[src/rtl/uart_fifo_ctrl_pkg.sv]
// Shared types and defaults for the UART FIFO pointer controller.
package uart_fifo_ctrl_pkg;

    localparam int DEF_DEPTH         = 16;
    localparam int DEF_AW            = $clog2(DEF_DEPTH);
    localparam int DEF_TIMEOUT_CHARS = 4;

    typedef enum logic [1:0] {
        TRIG_1,
        TRIG_4,
        TRIG_8,
        TRIG_14
    } rx_trig_e;

    function automatic logic [DEF_AW:0] trig_level(rx_trig_e sel);
        logic [DEF_AW:0] lvl;
        lvl = (DEF_AW+1)'(1);
        unique case (sel)
            TRIG_1:  lvl = (DEF_AW+1)'(1);
            TRIG_4:  lvl = (DEF_AW+1)'(4);
            TRIG_8:  lvl = (DEF_AW+1)'(8);
            TRIG_14: lvl = (DEF_AW+1)'(14);
        endcase
        return lvl;
    endfunction

endpackage

[src/rtl/uart_fifo_ptr_unit.sv]
// Read/write pointer and occupancy tracking for one FIFO RAM.
module uart_fifo_ptr_unit #(
    parameter int DEPTH = 16,
    parameter int AW    = $clog2(DEPTH)
) (
    input  logic          clk,
    input  logic          rst_n,
    input  logic          clr,
    input  logic          push,
    input  logic          pop,
    output logic          wr_en,
    output logic [AW-1:0] wr_addr,
    output logic [AW-1:0] rd_addr,
    output logic [AW:0]   count,
    output logic          full,
    output logic          empty
);

    localparam logic [AW-1:0] A1       = AW'(1);
    localparam logic [AW:0]   C1       = (AW+1)'(1);
    localparam logic [AW:0]   FULL_CNT = (AW+1)'(DEPTH);

    logic [AW-1:0] wr_q, wr_d, rd_q, rd_d;
    logic [AW:0]   cnt_q, cnt_d;
    logic          full_q, empty_q;
    logic          pop_ok, push_ok;

    // A pop frees a slot in the same cycle, so a full FIFO still takes a push.
    assign pop_ok  = pop && !clr && (cnt_q != '0);
    assign push_ok = push && !clr && ((cnt_q != FULL_CNT) || pop_ok);

    always_comb begin
        wr_d  = wr_q;
        rd_d  = rd_q;
        cnt_d = cnt_q;
        if (clr) begin
            wr_d  = '0;
            rd_d  = '0;
            cnt_d = '0;
        end else begin
            if (push_ok) wr_d = wr_q + A1;
            if (pop_ok)  rd_d = rd_q + A1;
            if (push_ok && !pop_ok) cnt_d = cnt_q + C1;
            if (pop_ok && !push_ok) cnt_d = cnt_q - C1;
        end
    end

    always_ff @(posedge clk or negedge rst_n) begin
        if (!rst_n) begin
            wr_q    <= '0;
            rd_q    <= '0;
            cnt_q   <= '0;
            full_q  <= 1'b0;
            empty_q <= 1'b1;
        end else begin
            wr_q    <= wr_d;
            rd_q    <= rd_d;
            cnt_q   <= cnt_d;
            full_q  <= (cnt_d == FULL_CNT);
            empty_q <= (cnt_d == '0);
        end
    end

    assign wr_en   = push_ok;
    assign wr_addr = wr_q;
    assign rd_addr = rd_q;
    assign count   = cnt_q;
    assign full    = full_q;
    assign empty   = empty_q;

endmodule

[src/rtl/uart_fifo_ptr_ctrl.sv]
// TX/RX FIFO pointer control with overrun, trigger-level and char-timeout status.
module uart_fifo_ptr_ctrl
    import uart_fifo_ctrl_pkg::*;
#(
    parameter int DEPTH         = DEF_DEPTH,
    parameter int AW            = $clog2(DEPTH),
    parameter int TIMEOUT_CHARS = DEF_TIMEOUT_CHARS
) (
    input  logic          clock,
    input  logic          reset_n,
    input  logic          tx_clr,
    input  logic          rx_clr,
    input  logic [1:0]    rx_trig_sel,
    input  logic          tx_push,
    input  logic          tx_pop,
    input  logic          rx_push,
    input  logic          rx_pop,
    input  logic          lsr_read,
    input  logic          char_tick,
    output logic          tx_wr_en,
    output logic [AW-1:0] tx_wr_addr,
    output logic [AW-1:0] tx_rd_addr,
    output logic          rx_wr_en,
    output logic [AW-1:0] rx_wr_addr,
    output logic [AW-1:0] rx_rd_addr,
    output logic [AW:0]   tx_fifo_ptr,
    output logic [AW:0]   rx_fifo_ptr,
    output logic          tx_empty,
    output logic          tx_full,
    output logic          rx_empty,
    output logic          rx_full,
    output logic          rx_overrun,
    output logic          rx_trig,
    output logic          char_timeout
);

    localparam logic [AW:0] C1     = (AW+1)'(1);
    localparam logic [2:0]  TO_MAX = 3'(TIMEOUT_CHARS);

    uart_fifo_ptr_unit #(.DEPTH(DEPTH), .AW(AW)) u_tx (
        .clk     (clock),
        .rst_n   (reset_n),
        .clr     (tx_clr),
        .push    (tx_push),
        .pop     (tx_pop),
        .wr_en   (tx_wr_en),
        .wr_addr (tx_wr_addr),
        .rd_addr (tx_rd_addr),
        .count   (tx_fifo_ptr),
        .full    (tx_full),
        .empty   (tx_empty)
    );

    uart_fifo_ptr_unit #(.DEPTH(DEPTH), .AW(AW)) u_rx (
        .clk     (clock),
        .rst_n   (reset_n),
        .clr     (rx_clr),
        .push    (rx_push),
        .pop     (rx_pop),
        .wr_en   (rx_wr_en),
        .wr_addr (rx_wr_addr),
        .rd_addr (rx_rd_addr),
        .count   (rx_fifo_ptr),
        .full    (rx_full),
        .empty   (rx_empty)
    );

    logic          ovr_q, ovr_d;
    logic          trig_q, trig_d;
    logic [2:0]    to_q, to_d;
    logic          rx_pop_ok, rx_drop;
    logic [AW:0]   rx_cnt_nxt;

    // A push that the RX unit refused (outside a flush) is an overrun.
    assign rx_pop_ok = rx_pop && !rx_clr && !rx_empty;
    assign rx_drop   = rx_push && !rx_clr && !rx_wr_en;

    always_comb begin
        rx_cnt_nxt = rx_fifo_ptr;
        if (rx_clr)
            rx_cnt_nxt = '0;
        else if (rx_wr_en && !rx_pop_ok)
            rx_cnt_nxt = rx_fifo_ptr + C1;
        else if (!rx_wr_en && rx_pop_ok)
            rx_cnt_nxt = rx_fifo_ptr - C1;
    end

    always_comb begin
        ovr_d = ovr_q;
        if (rx_clr)
            ovr_d = 1'b0;
        else if (rx_drop)
            ovr_d = 1'b1;
        else if (lsr_read)
            ovr_d = 1'b0;

        trig_d = rx_cnt_nxt >=
                 (AW+1)'(trig_level(rx_trig_e'(rx_trig_sel)));

        to_d = to_q;
        if (rx_push || rx_pop || rx_clr || rx_empty)
            to_d = '0;
        else if (char_tick && (to_q != TO_MAX))
            to_d = to_q + 3'd1;
    end

    always_ff @(posedge clock or negedge reset_n) begin
        if (!reset_n) begin
            ovr_q  <= 1'b0;
            trig_q <= 1'b0;
            to_q   <= '0;
        end else begin
            ovr_q  <= ovr_d;
            trig_q <= trig_d;
            to_q   <= to_d;
        end
    end

    assign rx_overrun   = ovr_q;
    assign rx_trig      = trig_q;
    assign char_timeout = (to_q == TO_MAX) && !rx_empty;

endmodule

[config.mk]
export PLATFORM = ihp-sg13g2
export DESIGN_NAME = uart_fifo_ptr_ctrl
export DESIGN_NICKNAME = d
export VERILOG_FILES = /design/src/rtl/uart_fifo_ctrl_pkg.sv /design/src/rtl/uart_fifo_ptr_unit.sv /design/src/rtl/uart_fifo_ptr_ctrl.sv
export SDC_FILE = /design/constraint.sdc
export NUM_CORES = 1
export LEC_CHECK = 0
export BUFFER_PORTS_ARGS = -buffer_cell sg13g2_buf_1
export CAP_MARGIN = 20
export CORE_MARGIN = 20
export CORE_UTILIZATION = 55
export CTS_CLUSTER_DIAMETER = 200
export CTS_CLUSTER_SIZE = 6
export DETAILED_ROUTE_END_ITERATION = 12
export PLACE_DENSITY = 0.8
export SETUP_SLACK_MARGIN = 0.5
export SYNTH_ARGS = -nofsm -noshare
export SYNTH_HDL_FRONTEND = slang
export SYNTH_SLANG_ARGS = --single-unit
[constraint.sdc]
create_clock -name clock -period 1.45 [get_ports clock]
set_input_delay 0.0725 -clock clock [delete_from_list [all_inputs] [get_ports clock]]
set_output_delay 0.0725 -clock clock [all_outputs]
set_load 0.05 [all_outputs]
[ihp-sg13g2_excerpts/config.mk]
# From ihp-sg13g2/config.mk (excerpt)
# A value set with ?= is a default, which the design's own settings replace.
export DONT_USE_CELLS += \
sg13g2_lgcp_1 \
sg13g2_sighold \
sg13g2_slgcp_1 \
sg13g2_dfrbp_2
export IO_PLACER_V ?= Metal2
export IO_PLACER_H ?= Metal3
export CORE_MARGIN ?= 17.5
export PLACE_DENSITY ?= 0.65
export MIN_ROUTING_LAYER    ?= Metal2
export MAX_ROUTING_LAYER    ?= Metal5
[ihp-sg13g2_excerpts/tech.lef]
# From ihp-sg13g2/lef/sg13g2_tech.lef (excerpt)
LAYER Metal2
  TYPE ROUTING ;
  DIRECTION VERTICAL ;
  PITCH 0.48 ;
  WIDTH 0.20 ;
END Metal2
LAYER Metal3
  TYPE ROUTING ;
  DIRECTION HORIZONTAL ;
  PITCH 0.42 ;
  WIDTH 0.20 ;
END Metal3
LAYER Metal4
  TYPE ROUTING ;
  DIRECTION VERTICAL ;
  PITCH 0.48 ;
  WIDTH 0.20 ;
END Metal4
LAYER Metal5
  TYPE ROUTING ;
  DIRECTION HORIZONTAL ;
  PITCH 0.42 ;
  WIDTH 0.20 ;
END Metal5
# From ihp-sg13g2/lef/sg13g2_stdcell.lef (excerpt)
SITE CoreSite
  CLASS CORE ;
  SIZE 0.48 BY 3.78 ;
END CoreSite
[ihp-sg13g2_excerpts/setRC.tcl]
# From ihp-sg13g2/setRC.tcl (excerpt)
# kohm/um and pF/um, for estimates until the routed wires are extracted.
set_layer_rc -layer Metal2 -resistance 2.53519E-03 -capacitance 1.69121E-04
set_layer_rc -layer Metal3 -resistance 1.54329E-03 -capacitance 1.82832E-04
set_layer_rc -layer Metal4 -resistance 6.31424E-04 -capacitance 1.66454E-04
set_layer_rc -layer Metal5 -resistance 6.84051E-04 -capacitance 8.57431E-05
set_wire_rc -signal -resistance 2.07259E-03 -capacitance 1.73072E-04
set_wire_rc -clock -resistance 2.48603E-03 -capacitance 1.44812E-04
[ihp-sg13g2_excerpts/cells.lib]
/* An excerpt, not the whole library; the values are those that the flow read. It holds, for a
   selection of cell families, the type with the most total area after synthesis of the first run.
   Some cells of the worst setup path after synthesis of the first run are included. Delay tables
   are given for some arcs of that path. Where several tables fit an arc's edges, the slowest sets
   its delay; tables that set no delay on this path are left out. Further tables are examples, with
   their first few index points only. Other cells, attributes and tables are omitted. */
/* ihp-sg13g2/lib/sg13g2_stdcell_typ_1p20V_25C.lib */
library (sg13g2_stdcell_typ_1p20V_25C) {
  delay_model : table_lookup;
  capacitive_load_unit (1,pf);
  leakage_power_unit : "1pW";
  time_unit : "1ns";
  voltage_unit : "1V";
  nom_temperature : 25;
  nom_voltage : 1.2;
  operating_conditions (sg13g2_stdcell_typ_1p20V_25C) {
    process : 1;
    temperature : 25;
    voltage : 1.2;
  }
  power_lut_template (POWER_7x7ds1) {
    variable_1 : input_transition_time;
    variable_2 : total_output_net_capacitance;
  }
  lu_table_template (TIMING_DELAY_7x7ds1) {
    variable_1 : input_net_transition;
    variable_2 : total_output_net_capacitance;
  }
  power_lut_template (passive_POWER_7x1ds1) {
    variable_1 : input_transition_time;
  }
  cell (sg13g2_buf_8) {
    area : 23.5872;
    cell_leakage_power : 692.69;
    pin (X) {
      direction : "output";
      function : "A";
    }
    pin (A) {
      direction : "input";
      capacitance : 0.00856578;
    }
  }
  cell (sg13g2_dfrbpq_1) {
    area : 48.9888;
    cell_leakage_power : 510.516;
    pin (Q) {
      direction : "output";
      function : "IQ";
      timing () {
        related_pin : "CLK";
        timing_sense : non_unate;
        timing_type : rising_edge;
        cell_rise (TIMING_DELAY_7x7ds1) {
          index_1 ("0.0186, 0.0966, 0.174, 0.3294, 0.6408, 1.263, 2.5074");
          index_2 ("0.001, 0.0234, 0.039, 0.0648, 0.108, 0.18, 0.3");
          values ( \
            "0.156312, 0.221556, 0.264872, 0.336742, 0.456284, 0.655461, 0.98727", \
            "0.193883, 0.259702, 0.303134, 0.374646, 0.494267, 0.693571, 1.02603", \
            "0.219552, 0.28525, 0.328671, 0.400172, 0.519756, 0.718981, 1.05283", \
            "0.258003, 0.323679, 0.367198, 0.438686, 0.558207, 0.75734, 1.0894", \
            "0.313349, 0.378983, 0.422406, 0.494019, 0.613563, 0.812697, 1.14462", \
            "0.389671, 0.455303, 0.498808, 0.570266, 0.689911, 0.889149, 1.22102", \
            "0.492522, 0.55849, 0.601935, 0.673454, 0.793027, 0.992345, 1.32417" \
          );
        }
      }
    }
    pin (CLK) {
      direction : "input";
      capacitance : 0.00276968;
      internal_power () {
        rise_power (passive_POWER_7x1ds1) {
          index_1 ("0.0186, 0.0966");
          values ( \
            "0.0110468, 0.0106605" \
          );
        }
      }
    }
    pin (D) {
      direction : "input";
      capacitance : 0.00141962;
    }
    pin (RESET_B) {
      direction : "input";
      capacitance : 0.00508666;
    }
    ff (IQ,IQN) {
      clear : "RESET_B'";
      clocked_on : "CLK";
      next_state : "D";
    }
  }
  cell (sg13g2_nand3_1) {
    area : 9.072;
    cell_leakage_power : 87.1848;
    pin (Y) {
      direction : "output";
      function : "!(A*B*C)";
    }
    pin (A) {
      direction : "input";
      capacitance : 0.00287977;
    }
    pin (B) {
      direction : "input";
      capacitance : 0.00300949;
    }
    pin (C) {
      direction : "input";
      capacitance : 0.00297917;
    }
  }
  cell (sg13g2_nor2_1) {
    area : 7.2576;
    cell_leakage_power : 82.9235;
    pin (Y) {
      direction : "output";
      function : "!(A+B)";
      internal_power () {
        related_pin : "B";
        rise_power (POWER_7x7ds1) {
          index_1 ("0.0186, 0.0966, 0.174");
          index_2 ("0.001, 0.0234, 0.039");
          values ( \
            "0.00214703, 0.00254861, 0.00255102", \
            "0.00206685, 0.00230515, 0.00233929", \
            "0.00221496, 0.00228389, 0.00230219" \
          );
        }
      }
    }
    pin (A) {
      direction : "input";
      capacitance : 0.00304068;
    }
    pin (B) {
      direction : "input";
      capacitance : 0.00291906;
    }
  }
  cell (sg13g2_xor2_1) {
    area : 14.5152;
    cell_leakage_power : 184.817;
    pin (X) {
      direction : "output";
      function : "(A^B)";
      timing () {
        related_pin : "B";
        timing_sense : positive_unate;
        timing_type : combinational;
        when : "!A";
        cell_fall (TIMING_DELAY_7x7ds1) {
          index_1 ("0.0186, 0.0966, 0.174, 0.3294, 0.6408, 1.263, 2.5074");
          index_2 ("0.001, 0.0234, 0.039, 0.0648, 0.108, 0.18, 0.3");
          values ( \
            "0.0809645, 0.141876, 0.177067, 0.234528, 0.330408, 0.490294, 0.756544", \
            "0.112178, 0.174534, 0.210026, 0.267472, 0.363279, 0.522967, 0.78912", \
            "0.133433, 0.197358, 0.233275, 0.290774, 0.386687, 0.546587, 0.812502", \
            "0.163567, 0.230612, 0.266597, 0.324382, 0.420676, 0.5805, 0.846538", \
            "0.203263, 0.277128, 0.313833, 0.37142, 0.467291, 0.6271, 0.893498", \
            "0.253888, 0.337879, 0.376417, 0.43392, 0.530161, 0.689753, 0.955462", \
            "0.313236, 0.417072, 0.460775, 0.52154, 0.618794, 0.779204, 1.04564" \
          );
        }
      }
    }
    pin (A) {
      direction : "input";
      capacitance : 0.00574527;
    }
    pin (B) {
      direction : "input";
      capacitance : 0.00513561;
    }
  }
}
# The excerpt's cells in the synthesized netlist of the first run
# cell_type count area_um2
set synth_cells_by_type {}
lappend synth_cells_by_type {dfrbpq_1 35 1714.6}
lappend synth_cells_by_type {nor2_1 40 290.3}
lappend synth_cells_by_type {xor2_1 17 246.8}
lappend synth_cells_by_type {nand3_1 17 154.2}
lappend synth_cells_by_type {buf_8 5 117.9}
lappend synth_cells_by_type {{types not in the excerpt (27)} 143 1445.9}
lappend synth_cells_by_type {total 257 3969.7}

# Slew, load and delay along the worst setup path after synthesis of the first run
# No wires, ideal clock.
dict set report synth_launch {
  path_kind {register -> register}
  launch_clk_at_ns 0.0000
}
# cell_type arc edge_in_out input_transition_ns output_load_pF arc_delay_ns t_out_ns
set synth_path_arcs {}
lappend synth_path_arcs {dfrbpq_1 CLK->Q rise->rise 0.0000 0.0523 0.2928 0.2928}
lappend synth_path_arcs {buf_1 A->X rise->rise 0.2189 0.0308 0.2005 0.4934}
lappend synth_path_arcs {nand2b_1 A_N->Y rise->rise 0.1345 0.0089 0.1192 0.6125}
lappend synth_path_arcs {nor3_1 C->Y rise->fall 0.0846 0.0028 0.0494 0.6620}
lappend synth_path_arcs {nor2_1 B->Y fall->rise 0.0438 0.0651 0.4197 1.0817}
lappend synth_path_arcs {nand4_1 D->Y rise->fall 0.5424 0.0050 0.2171 1.2988}
lappend synth_path_arcs {xor2_1 B->X fall->fall 0.1323 0.0028 0.1272 1.4260}
lappend synth_path_arcs {nor2_1 B->Y fall->rise 0.0635 0.0014 0.0512 1.4772}
dict set report synth_path_end {
  arrival_ns 1.4772
  required_ns 1.3278
  path_slack_ns -0.1494
}

==> results of run 1 <==
what timing repair did:
action                                  4_1_cts  5_1_grt
pin swaps                                    20       18
gates resized for setup                      30       21
setup buffers                                36        5
hold buffers                                  0        0
endpoints found under the setup margin       28       37
registers in the layout, summed over array words and instances, names as in the netlist:
| register | count |
|---|---|
| rx_overrun | 1 |
| u_tx.full | 1 |
| rx_trig | 1 |
| u_tx.empty | 1 |
| u_tx.rd_addr | 4 |
| u_rx.wr_addr | 4 |
| u_tx.count | 5 |
| u_rx.full | 1 |
| to_q | 3 |
| u_tx.wr_addr | 4 |
| u_rx.empty | 1 |
| u_rx.rd_addr | 4 |
| u_rx.count | 5 |
stage by stage:
stage          instances  total power, uW  hold slack [ps]  setup slack, ps  instance area, sq um
6_report             366             3240             72.4              227                  5100
5_1_grt              366             3370             72.0              198                  5100
4_1_cts              361             3120             69.8              297                  4960
3_5_place_dp         309             2490              297              211                  4340
3_3_place_gp         309             2480              280              223                  4340
2_1_floorplan        257             2340              170              205                  4090
layout make-up:
| class | count | area (sq um) | share of cell area |
|---|---|---|---|
| inverter | 16 | 94.3 | 0.0185 |
| timing repair buffer | 105 | 929 | 0.182 |
| multi-input combinational | 194 | 2170 | 0.425 |
| clock inverter | 5 | 27.2 | 0.00534 |
| clock buffer | 11 | 145 | 0.0285 |
| sequential | 35 | 1730 | 0.340 |
worst max path at each step:
| stage | start | end | slack, ps |
|---|---|---|---|
| floorplan | u_rx.count[2] | u_rx.full | 210 |
| global placement | rx_pop | u_rx.full | 220 |
| detailed placement | u_rx.count[0] | u_rx.full | 210 |
| CTS | u_rx.count[0] | u_rx.full | 300 |
| global route | u_rx.count[0] | u_rx.full | 200 |
| finish | u_rx.count[0] | u_rx.full | 230 |
worst max-delay path, cell delays in order, from the launching register on:
cell and delay [ps]:
dfrbpq_2 220, or4_2 290, mux2_1 140, a221oi_1 150, nor4_2 80, nor3_2 120, and2_1 110
metal layers:
layer,global-route usage,part of all wire,vias to the layer above
Metal5,0,0,-
Metal4,0.00240,0.037,0
Metal3,0.109,0.40,67
Metal2,0.197,0.57,964
Metal1,-,-,1122
kinds of logic (layout without fill, tap and decap cells):
family | count (synthesis) | in the layout | share of synthesized area
compound gates | 31 | 31 | 0.0818
mux | 6 | 6 | 0.0279
buf+inv | 28 | 137 | 0.0654
xor+xnor | 27 | 27 | 0.0987
simple gates | 130 | 130 | 0.294
flops | 35 | 35 | 0.432
power groups by stage:
stage / Combinational (uW) / Sequential [uW] / Clock, uW
after floorplan: 591 / 1750 / 0
after global placement: 867 / 1610 / 0
after detailed placement: 877 / 1620 / 0
after global routing: 1240 / 1600 / 528
final: 1170 / 1590 / 480
after CTS: 1060 / 1580 / 486
cells in the final DEF, fill, tap and decap left out, types with 7 or more instances in the layout:
master / n
nor2_1: 36
buf_1: 86
nand4_1: 7
buf_4: 10
nand2_1: 11
inv_1: 17
dfrbpq_1: 24
nand2b_1: 8
o21ai_1: 7
xnor2_1: 10
dfrbpq_2: 11
xor2_1: 17
nand3_1: 17
buf_2: 13
nor3_2: 8
==> metrics.cfg, run 1 <==
[outcome]
status=finished clean

[detailed_routing]
drc_errors=0
wl_metal3_microns=3460
first_iter_violations=145
viasPerCell=5.88
final_antenna_net_count=0
metal4_length_microns=321
vias=2153
metal2Wirelength_microns=4970
totalWireLength_microns=8740
wire_per_inst_microns=23.9
firstDrtPassIters=4

[placed_design]
place_congestion=0.507
port_buffers=46
hpwl_microns=5840

[timing]
rsz0062_at_grt=yes
skew_ps=3.78
tns_ps=0
min_period_ps=1220
fin_crit_sh=0.843
relSlewSlack=0.906
fmax_mhz=818
slew_violations=0
tightest_slew_ps=236
hold_viol_final=0
drv_fanout=0
setup_viol=0

[synth]
yosysSeqAreaShare=0.432
yosys-top-cells-count=40 x nor2_1, 35 x dfrbpq_1, 17 x nand3_1, 17 x xor2_1
avgSynthCellArea_sq_um=15.4
ys_seq_elements=35
synthCells=257
synth_fp_nets=269
yosysUniqueCellTypes=32
netlist.top_cell.by_area=dfrbpq_1
yosysWarnings=1
synth_area_sq_um=3970
synth.most_common_cell=nor2_1
synthTopCellsByArea=dfrbpq_1 43%, nor2_1 7.3%, xor2_1 6.2%
yosysTopAreaCellShare=0.432
synth_ff_type=dfrbpq_1

[hold_path]
whs_path_depth=3
hold_path_end=to_q[0]
hold_path.class=input port to flop
worstHoldStart=char_tick

[floorplanning]
coreArea_sq_um=6710
floorplan.rows=21
die_w_microns=125
die-area_sq_um=15600
start_util=0.592
chipHeight_microns=125
ios=47
taps=0

[clock_network]
cts_made_buffers=9
path_clk_slew_ps=40
cts_tree=built
clkSinkCount=35
cts_buffer_depth=2
clock-root-buffer=buf_4
cts-htree-levels=3
insertion_delay_ps=220

[power]
peakVddDrop_v=0.00728
clock_power_share=0.148
p_per_area_nw_per_um2=635
pwr-share-comb=0.360
switchingPower_uw=1010
pwr-share-seq=0.491
switching_share=0.312
p_leak_uw=0.136
internal_power_uw=2230

[flow_run]
drv_cap=0

[setup_path]
required_ps=1560
r2r_slack_ps=230
crit_path_max_fanout=5
startpoint_type=flop
r2r_start=u_rx.count[0]
cp-end-kind=flop
cp.arrival_ps=1330
r2r-end=u_rx.full
reg2reg_depth=6
crit_type=flop to flop

[final_layout]
syn2layout_area_growth_pct=28.4
antennaDiodeCount=0
drive_above_1_share=0.230
final_nets=373
fillCellCount=284
utilization=0.760

[global_routing]
grt_pass1_vias=2132
grt_max_degree=9
grt_overflow=0
grt_use_total=0.0743
antenna_found_initial=0
grt_pass1_wl_microns=13200

(Power assumes the default switching activity.)
==> inputs of run 2 (changes only) <==
Settings changed: CORE_UTILIZATION 55 to 51, PLACE_DENSITY 0.8 to 0.78.
Clock period 1.45 ns to 1.1 ns, I/O delays scaled along.
==> run 2 against run 1 <==
  * The run now ends with setup timing unresolved
  * First-iteration DRC count increased by 120%
  * Core utilization grew 13 points
  * Flip-flop and latch count stayed put
  * Power up 69%
  * Critical path depth is 3 higher
  * Die area increased by 5.3%
  * Worst setup slack lost 480 ps
  * Global-route usage increased by 1.6 points
  * Clock skew grew 6.4 ps
  * Critical path type unchanged
==> metrics.cfg, run 2 (synthesized netlist as in run 1, its figures left out) <==
[outcome]
status=finished with violations  ; was finished clean
violations=setup timing

[timing]
timing.final.ws_setup_ps=-253  ; was 227 ps
rsz0062_at_grt=yes  ; unchanged
slew_violations=0  ; unchanged
skew_ps=10.2  ; was 3.78 ps
tightest_slew_ps=250  ; was 236 ps
drv_fanout=0  ; unchanged
fmax_mhz=739  ; was 818 MHz
fin_crit_sh=1.23  ; was 0.843
whs_ps=48.6  ; was 72.4 ps
setup_viol=29  ; was 0
hold_viol_final=0  ; unchanged
relSlewSlack=0.900  ; was 0.906
min_period_ps=1350  ; was 1220 ps

[global_routing]
grt_pass1_wl_microns=16300  ; was 13,200 microns
grt_max_degree=9  ; unchanged
grt_pass1_vias=2359  ; was 2,132
grt_overflow=0  ; unchanged
grt_use_total=0.0902  ; was 0.0743
antenna_found_initial=0  ; unchanged

[setup_path]
r2r-end=u_rx.full  ; unchanged
startpoint_type=flop  ; unchanged
reg2reg_depth=9  ; was 6
critical-path-max-stage-delay_ps=240  ; was 290 ps
r2r_slack_ps=-250  ; was 230 ps
crit_path_max_fanout=5  ; unchanged
required_ps=1210  ; was 1560 ps
crit_path_cell_trace=nor4_2 -> buf_2 -> nand2_2 -> buf_8 -> nand4_1 -> a221oi_1 -> buf_2 -> nor3_2 -> and2_1  ; was or4_2 -> mux2_1 -> a221oi_1 -> nor4_2 -> nor3_2 -> and2_1
crit_type=flop to flop  ; unchanged
crit_path_frequent_cell=buf_2
cp.arrival_ps=1460  ; was 1330 ps
slowest_stage=nor4_2  ; was or4_2
r2r_start=u_rx.count[1]  ; was u_rx.count[0]
cp-end-kind=flop  ; unchanged

[final_layout]
final_nets=412  ; was 373
multi_input_area_sq_um=2150  ; was 2170 sq um
layout_commonest_cell=buf_1  ; unchanged
syn2layout_area_growth_pct=63.7  ; was 28.4%
antennaDiodeCount=0  ; unchanged
utilization=0.889  ; was 0.760
layout_common_cells=74 x buf_1, 42 x buf_8, 38 x nor2_1  ; was 86 x buf_1, 36 x nor2_1, 24 x dfrbpq_1
fillCellCount=163  ; was 284
drive_above_1_share=0.365  ; was 0.230
regArea_sq_um=1770  ; was 1730 sq um

[clock_network]
hold_buffers=0  ; unchanged
clkSinkCount=35  ; unchanged
cts_made_buffers=9  ; unchanged
cts_buffer_depth=2  ; unchanged
path_clk_slew_ps=50  ; was 40 ps
cts-htree-levels=3  ; unchanged
clock-root-buffer=buf_4  ; unchanged
insertion_delay_ps=230  ; was 220 ps
cts_tree=built  ; unchanged

[floorplanning]
die-area_sq_um=16400  ; was 15,600 sq um
taps=0  ; unchanged
die_w_microns=128  ; was 125 microns
floorplan.rows=22  ; was 21
chipHeight_microns=128  ; was 125 microns
start_util=0.543  ; was 0.592
coreArea_sq_um=7300  ; was 6710 sq um
ios=47  ; unchanged

[detailed_routing]
vias=2773  ; was 2,153
totalWireLength_microns=13300  ; was 8740 microns
drc_errors=0  ; unchanged
viasPerCell=6.85  ; was 5.88
final_antenna_net_count=0  ; unchanged
wl_metal3_microns=4980  ; was 3460 microns
metal2Wirelength_microns=6660  ; was 4970 microns
first_iter_violations=315  ; was 145
wire_per_inst_microns=32.9  ; was 23.9 microns
metal4_length_microns=1640  ; was 321 microns
firstDrtPassIters=4  ; unchanged

[power]
peakVddDrop_v=0.0161  ; was 0.00728 V
p_per_area_nw_per_um2=844  ; was 635 nW/um^2
p_leak_uw=0.145  ; was 0.136 uW

[hold_path]
hold_path_end=to_q[0]  ; unchanged
worstHoldStart=char_tick  ; unchanged
whs_path_depth=3  ; unchanged
hold_path.class=input port to flop  ; unchanged

[flow_run]
drv_cap=0  ; unchanged

[placed_design]
hpwl_microns=6240  ; was 5840 microns
port_buffers=46  ; unchanged
place_congestion=0.515  ; was 0.507
dp_slack_ps=-81.5  ; was 211 ps

run 2: cell count changes in the layout (fill, tap and decap cells not counted), moves of 2 or more:
cell      delta
buf_1       -12
buf_16      +13
buf_8       +36
dfrbpq_1    -17
dfrbpq_2    +17
inv_2        -2
nor2_1       +2
nor2_2       -2
run 2: critical path, delay by kind of cell (launching register included):
family / cells / cell delay [ps]
flops: 1 / 210
compound gates: 1 / 80
simple gates: 5 / 570
buf+inv: 3 / 370
run 2: timing repair:
item                                   in CTS  in global routing
pin swaps                                  28                 25
setup buffers                              21                 22
gates resized for setup                   163                 34
endpoints found under the hold margin       0                  0
cloned                                      0                  0
setup endpoints to repair                  70                 70
run 2: per-stage QoR:
stage	cell area, sq um	total power [uW]	TNS, ps	instances
after floorplan	4100	3100	-1030	257
after global placement	4690	3380	-89.3	346
after detailed placement	4690	3410	-195	346
after CTS	6070	4910	-210	383
after global routing	6500	5640	-4440	405
final	6500	5490	-2820	405
run 2: worst max-delay path by stage:
stage,to,start,cells after the start,slack (ps)
CTS,u_rx.full,u_rx.count[0],6,-80
global placement,u_rx.full,u_rx.count[1],6,-60
detailed placement,u_rx.full,u_rx.count[1],6,-80
finish,u_rx.full,u_rx.count[1],9,-250
global route,u_rx.full,u_rx.count[1],9,-320
floorplan,u_rx.full,u_rx.count[2],7,-140
run 2: routing by layer:
layer,global-route usage,part of all wire,vias up
Metal1,-,-,1195
Metal2,0.253,0.50,1336
Metal3,0.123,0.37,235
Metal4,0.00175,0.12,7
Metal5,0,0.0025,-
run 2: power breakdown:
group | total, uW | switching, uW | internal (uW)
Sequential | 2130 | 159 | 1970
Clock | 682 | 347 | 334
Combinational | 2670 | 1220 | 1460
Total | 5490 | 1720 | 3760
run 2: final cells by class:
cell class,count,share of cell area
clock buffers,11,0.0223
clock inverters,5,0.00419
inverters,16,0.0168
multi-input cells,194,0.330
flip-flops and latches,35,0.272
repair buffers,144,0.355
